## config.mk

```make
export PLATFORM = ihp-sg13g2
export DESIGN_NAME = fft_energy_writer
export DESIGN_NICKNAME = d
export VERILOG_FILES = /design/src/rtl/fft_energy_writer_pkg.sv /design/src/rtl/fft_energy_writer_sq_pipe.sv /design/src/rtl/fft_energy_writer.sv
export SDC_FILE = /design/constraint.sdc
export NUM_CORES = 2
export LEC_CHECK = 0
export BUFFER_PORTS_ARGS = -buffer_cell sg13g2_buf_2
export CORE_UTILIZATION = 45
export CTS_CLUSTER_DIAMETER = 200
export DETAILED_ROUTE_END_ITERATION = 6
export SLEW_MARGIN = 20
export SYNTH_ARGS = -nofsm -noshare
export SYNTH_HDL_FRONTEND = slang
export SYNTH_SLANG_ARGS = --single-unit
```

## constraint.sdc

```tcl
create_clock -name clk -period 6.89 [get_ports clk]
set_clock_uncertainty 0.15 [all_clocks]
set_input_delay 0.689 -clock clk [delete_from_list [all_inputs] [get_ports clk]]
set_output_delay 0.689 -clock clk [all_outputs]
set_load 0.005 [all_outputs]
```

## src/rtl/fft_energy_writer_pkg.sv

```systemverilog
// Shared widths, FSM state type and pipeline depth for fft_energy_writer.
package fft_energy_writer_pkg;
  localparam int DW         = 20;
  localparam int AW         = 7;
  localparam int EW         = 41;
  localparam int SQW        = 2*DW - 1;
  localparam int PIPE_DEPTH = 2;

  typedef enum logic [1:0] {IDLE, RUN, DRAIN, DONE} state_e;
endpackage

```

## src/rtl/fft_energy_writer_sq_pipe.sv

```systemverilog
// energy_sq_pipe: two-stage re^2 + im^2 pipeline with valid/address sideband.
module energy_sq_pipe
  import fft_energy_writer_pkg::*;
(
  input  logic                 clk,
  input  logic                 reset,
  input  logic                 in_vld,
  input  logic signed [DW-1:0] in_re,
  input  logic signed [DW-1:0] in_im,
  input  logic [AW-1:0]        in_addr,
  output logic                 pend,
  output logic                 out_vld,
  output logic [AW-1:0]        out_addr,
  output logic [EW-1:0]        out_data
);
  logic [PIPE_DEPTH:1]   vld_q;
  logic [PIPE_DEPTH:0]   vld_pipe;
  logic signed [DW-1:0]  s1_re, s1_im;
  logic signed [SQW-1:0] re_x, im_x;
  logic [AW-1:0]         s1_addr, s2_addr;
  logic [SQW-1:0]        s2_re2, s2_im2;

  assign vld_pipe = {vld_q, in_vld};
  // Squares are at most 2^38, so 39-bit wrapping products are exact.
  assign re_x = SQW'(s1_re);
  assign im_x = SQW'(s1_im);

  always_ff @(posedge clk or negedge reset)
    if (!reset) begin
      vld_q   <= '0;
      s1_re   <= '0;
      s1_im   <= '0;
      s1_addr <= '0;
      s2_re2  <= '0;
      s2_im2  <= '0;
      s2_addr <= '0;
    end else begin
      vld_q <= vld_pipe[PIPE_DEPTH-1:0];
      if (vld_pipe[0]) begin
        s1_re   <= in_re;
        s1_im   <= in_im;
        s1_addr <= in_addr;
      end
      // Stage 2 only loads on valid so the write port holds between writes.
      if (vld_pipe[1]) begin
        s2_re2  <= re_x * re_x;
        s2_im2  <= im_x * im_x;
        s2_addr <= s1_addr;
      end
    end

  assign pend     = |vld_pipe[PIPE_DEPTH-1:1];
  assign out_vld  = vld_pipe[PIPE_DEPTH];
  assign out_addr = s2_addr;
  assign out_data = EW'(s2_re2) + EW'(s2_im2);
endmodule

```

## src/rtl/fft_energy_writer.sv

```systemverilog
// Streams FFT bins through energy_sq_pipe into the energy register file, one frame per start.
// ENERGY_PINGPONG_EN: alternate frames between the low and high half of the register file.
module fft_energy_writer
  import fft_energy_writer_pkg::*;
#(
  parameter int NBINS = 64
)(
  input  logic                 clk,
  input  logic                 reset,
  input  logic                 start,
  input  logic                 fft_valid,
  output logic                 fft_ready,
  input  logic signed [DW-1:0] fft_re,
  input  logic signed [DW-1:0] fft_im,
  output logic [AW-1:0]        regffte_addr,
  output logic [EW-1:0]        regffte_in,
  output logic                 regffte_wren,
  output logic                 busy,
  output logic                 done,
  output logic                 done_bank
);
  localparam int            CW   = (NBINS > 1) ? $clog2(NBINS) : 1;
  localparam logic [CW-1:0] LAST = CW'(NBINS - 1);

  state_e        state;
  logic [CW-1:0] bin_cnt;
  logic          bank, accept, pend, drained;
  logic [AW-1:0] bin_addr;

  assign accept   = fft_valid && fft_ready;
  assign drained  = (state == DRAIN) && !pend;
  assign bin_addr = AW'(bin_cnt) | (AW'(bank) << (AW-1));

  always_ff @(posedge clk or negedge reset)
    if (!reset) begin
      state     <= IDLE;
      bin_cnt   <= '0;
      fft_ready <= 1'b0;
      busy      <= 1'b0;
      done      <= 1'b0;
    end else begin
      done <= 1'b0;
      case (state)
        IDLE: if (start) begin
          state     <= RUN;
          fft_ready <= 1'b1;
          busy      <= 1'b1;
          bin_cnt   <= '0;
        end
        RUN: if (accept) begin
          bin_cnt <= bin_cnt + CW'(1);
          if (bin_cnt == LAST) begin
            state     <= DRAIN;
            fft_ready <= 1'b0;
          end
        end
        // Leave once stage 1 is empty: the final write is on the port this cycle.
        DRAIN: if (drained) begin
          state <= DONE;
          busy  <= 1'b0;
          done  <= 1'b1;
        end
        DONE:    state <= IDLE;
        default: state <= IDLE;
      endcase
    end

`ifdef ENERGY_PINGPONG_EN
  always_ff @(posedge clk or negedge reset)
    if (!reset) begin
      bank      <= 1'b0;
      done_bank <= 1'b0;
    end else if (drained) begin
      bank      <= ~bank;
      done_bank <= bank;
    end
`else
  assign bank      = 1'b0;
  assign done_bank = 1'b0;
`endif

  energy_sq_pipe u_sq (
    .clk      (clk),
    .reset    (reset),
    .in_vld   (accept),
    .in_re    (fft_re),
    .in_im    (fft_im),
    .in_addr  (bin_addr),
    .pend     (pend),
    .out_vld  (regffte_wren),
    .out_addr (regffte_addr),
    .out_data (regffte_in)
  );
endmodule

```

==> impl_metrics.csv <==
group,metric,value,unit
clock_tree,clock_latency,320,ps
global_routing,grt_start_max_net_pins,17,
timing,setup_viol,0,
timing,drv_fanout,1,
timing,tns,0,ps
timing,relSlewSlack,0.736,
yosys,synthMuxAreaShare,0.0502,
yosys,syn_avg_cell_area,11.1,um^2
clock_tree,cts.htree.levels,5,
setup_path,worstPathArrival,5950,ps
routing,wl_per_cell,28.3,um
global_routing,use_metal3,0.203,
yosys,ys_seq_area_frac,0.0729,
setup_path,r2r-start,"u_sq.s1_im[2]$_DFFE_PN0P_",
final_layout,antenna_cells,0,
yosys,synthCells,8568,
yosys,synth-xor-area-share,0.232,
routing,via_per_inst,6.85,
global_routing,antenna_found_initial,0,
timing,hold_slack,152,ps
yosys,synth_area,94800,um^2
timing,fin_ws,986,ps
yosys,synth_top_area_share,0.164,
yosys,ys.warnings.count,1,
final_layout,nFillCells,13600,
final_layout,postLayoutCoreUtil,0.426,
yosys,synthFlopType,"dfrbpq_1",
floorplanning,die-area,244000,um^2
final_layout,final_nets,8061,
setup_path,critPathCaptureType,"flop",
clock_tree,cts_setup_buffers,0,
timing,worstMarginPinSlew,663,ps
clock_tree,cts.path.max_buffers,3,
global_routing,grt-ovfl-total,0,
global_routing,grt_pass1_vias,51500,
floorplanning,io_pins,97,
setup_path,max_stage_delay,430,ps
clock_tree,numCtsBuffers,49,
final_layout,synthToLayoutAreaGrowth,-5.85,%
yosys,synth_cell_type_count,40,
placement,io_buffers,93,
global_routing,grt-busiest-layer,"Metal2",
setup_path,path_class,"flop to flop",
routing,drt-total-wl,227000,um
run_status,status,"finished with violations",
final_layout,multi_input_area,73900,um^2
clock_tree,cts-root-buf,"buf_16",
yosys,synth_area_leaders,"xnor2_1 16%, o21ai_1 8.7%, nand2_1 7.4%",
global_routing,metal4_usage,0.00533,
routing,drc,0,
floorplanning,die_w,494,um
global_routing,grtUsageTotal,0.116,
timing,period_minus_slack,5900,ps
setup_path,worst-path-max-fanout,8,
routing,first_pass_iters,6,
setup_path,required,6940,ps
floorplanning,row_count,121,
placement,place_congestion,0.537,
final_layout,regArea,6910,um^2
timing,min_period_over_period,0.857,
placement,dp_hpwl,191000,um
run_status,violations,"max-fanout violations",
timing,fmax,169,MHz
timing,slew_violations,0,
yosys,synth_comb_area_leader,"simple AND/OR/NAND/NOR gates",
clock_tree,hold_buffers,0,
timing,rsz0062_at_grt,"no",
setup_path,slowest_stage,"nand4_1",
yosys,ys_ff_latch,141,
floorplanning,tapcell.inserted,0,
yosys,synth_compound_area_frac,0.222,
clock_tree,clk_pin_slew_worst_paths,20,ps
final_layout,drive_gt1_frac,0.0242,
worst_hold_path,hold_start,"state[0]$_DFFE_PN0P_",
worst_hold_path,hold_class,"flop to flop",
setup_path,timing.critical_path.mode_cell,"xnor2_1",
floorplanning,coreArea,210000,um^2
clock_tree,cts_tree,"done",
clock_tree,clock-sinks,141,
yosys,yosys.area.top_type,"xnor2_1",
setup_path,timing.critical_path.from,"u_sq.s1_im[2]$_DFFE_PN0P_",
setup_path,start_kind,"flop",
clock_tree,ctsResizeCount,0,
timing,hold_viol,0,
routing,vias,55000,
floorplanning,die_h,494,um
global_routing,grt_pass1_wl,345000,um
job,maxCapViolCount,0,
setup_path,r2r_slack,990,ps
yosys,synthSimpleGateAreaFrac,0.277,
floorplanning,start_util,0.452,
placement,place_ws,1170,ps
routing,ant_nets,0,
global_routing,grt_util_metal2,0.260,
routing,drt_iter0_markers,4071,
-- final cells by class --
type                            instances  share of cell area
Clock buffer                           49              0.0249
Clock inverter                         13            0.000793
Inverter                              212              0.0131
Multi-Input combinational cell       6958               0.829
Sequential cell                       141              0.0774
Tie cell                                3            0.000244
Timing Repair Buffer                  652              0.0550
-- final timing paths --
kind	end	depth (start not counted)
worst min-delay path	done$_DFF_PN0_	1
worst max-delay path	u_sq.s2_im2[38]$_DFFE_PN0P_	31
min in group asynchronous	u_sq.s2_im2[36]$_DFFE_PN0P_	1
max in group asynchronous	u_sq.s2_re2[2]$_DFFE_PN0P_	5
worst min register to register	done$_DFF_PN0_	1
worst max register to register	u_sq.s2_im2[38]$_DFFE_PN0P_	31
-- metal layers --
metal | share of wire | vias up | routed length (um)
Metal1 | - | 27300 | -
Metal2 | 0.46 | 25400 | 104000
Metal3 | 0.48 | 2250 | 109000
Metal4 | 0.062 | 64 | 14100
Metal5 | 0.0027 | - | 607
-- state kept, by name (all words and copies together), names as in the netlist --
name           cells
u_sq.s2_im2       38
busy               1
state              2
u_sq.s1_im        20
bin_cnt            6
done               1
u_sq.vld_q         2
u_sq.s1_re        20
fft_ready          1
u_sq.s2_re2       38
u_sq.s1_addr       6
u_sq.out_addr      6
-- placed cells by master, fill, tap and decap left out, types with 116 or more instances in the layout --
| cell | Yosys | layout |
|---|---|---|
| buf_1 | 736 | 556 |
| dfrbpq_1 | 141 | 141 |
| nand4_1 | 143 | 143 |
| a21oi_1 | 576 | 576 |
| and2_1 | 194 | 194 |
| nor2b_1 | 122 | 122 |
| nor2_1 | 665 | 665 |
| or2_1 | 146 | 146 |
| inv_1 | 205 | 218 |
| o21ai_1 | 912 | 912 |
| mux2_1 | 258 | 258 |
| nand2b_1 | 184 | 184 |
| nand2_1 | 963 | 963 |
| a221oi_1 | 116 | 116 |
| a21o_1 | 238 | 238 |
| xnor2_1 | 1072 | 1072 |
| xor2_1 | 441 | 441 |
| nand3_1 | 257 | 257 |
| nor3_1 | 176 | 176 |
| a22oi_1 | 250 | 250 |
-- through the flow --
| step | instance area [um^2] | std cells |
|---|---|---|
| after floorplan | 94800 | 8570 |
| after global placement | 86900 | 7966 |
| after detailed placement | 86900 | 7966 |
| after CTS | 89200 | 8028 |
| after global routing | 89200 | 8028 |
| final | 89200 | 8028 |
-- cell families (layout without fill, tap and decap cells) --
| logic type | Yosys count | count (layout) |
|---|---|---|
| xor+xnor | 1513 | 1513 |
| compound gates | 2098 | 2098 |
| simple gates | 3087 | 3087 |
| other cells | 1 | 3 |
| flops | 141 | 141 |
| buf+inv | 1468 | 926 |
| mux | 260 | 260 |
-- synthesized netlist by cell type (all sizes together) (123+ instances only) --
cell type	number
a21o	238
a21oi	582
a22oi	250
and2	195
buf	1256
dfrbpq	141
inv	212
mux2	258
nand2	978
nand2b	184
nand3	257
nand4	143
nor2	672
nor2b	123
nor3	180
o21ai	912
or2	146
xnor2	1072
xor2	441
-- critical path, delay by kind of cell, from the launching register on --
family | cells | cell delay, ps
AO/OA/AOI/OAI | 7 | 1180
flip-flops | 1 | 260
AND/OR/NAND/NOR | 8 | 1610
multiplexers | 2 | 270
buffers and inverters | 5 | 930
XOR/XNOR | 9 | 1440
Power is left out: the tool's default activity adds up to more than one toggle a clock period on the data nets, which glitch-free logic cannot reach.
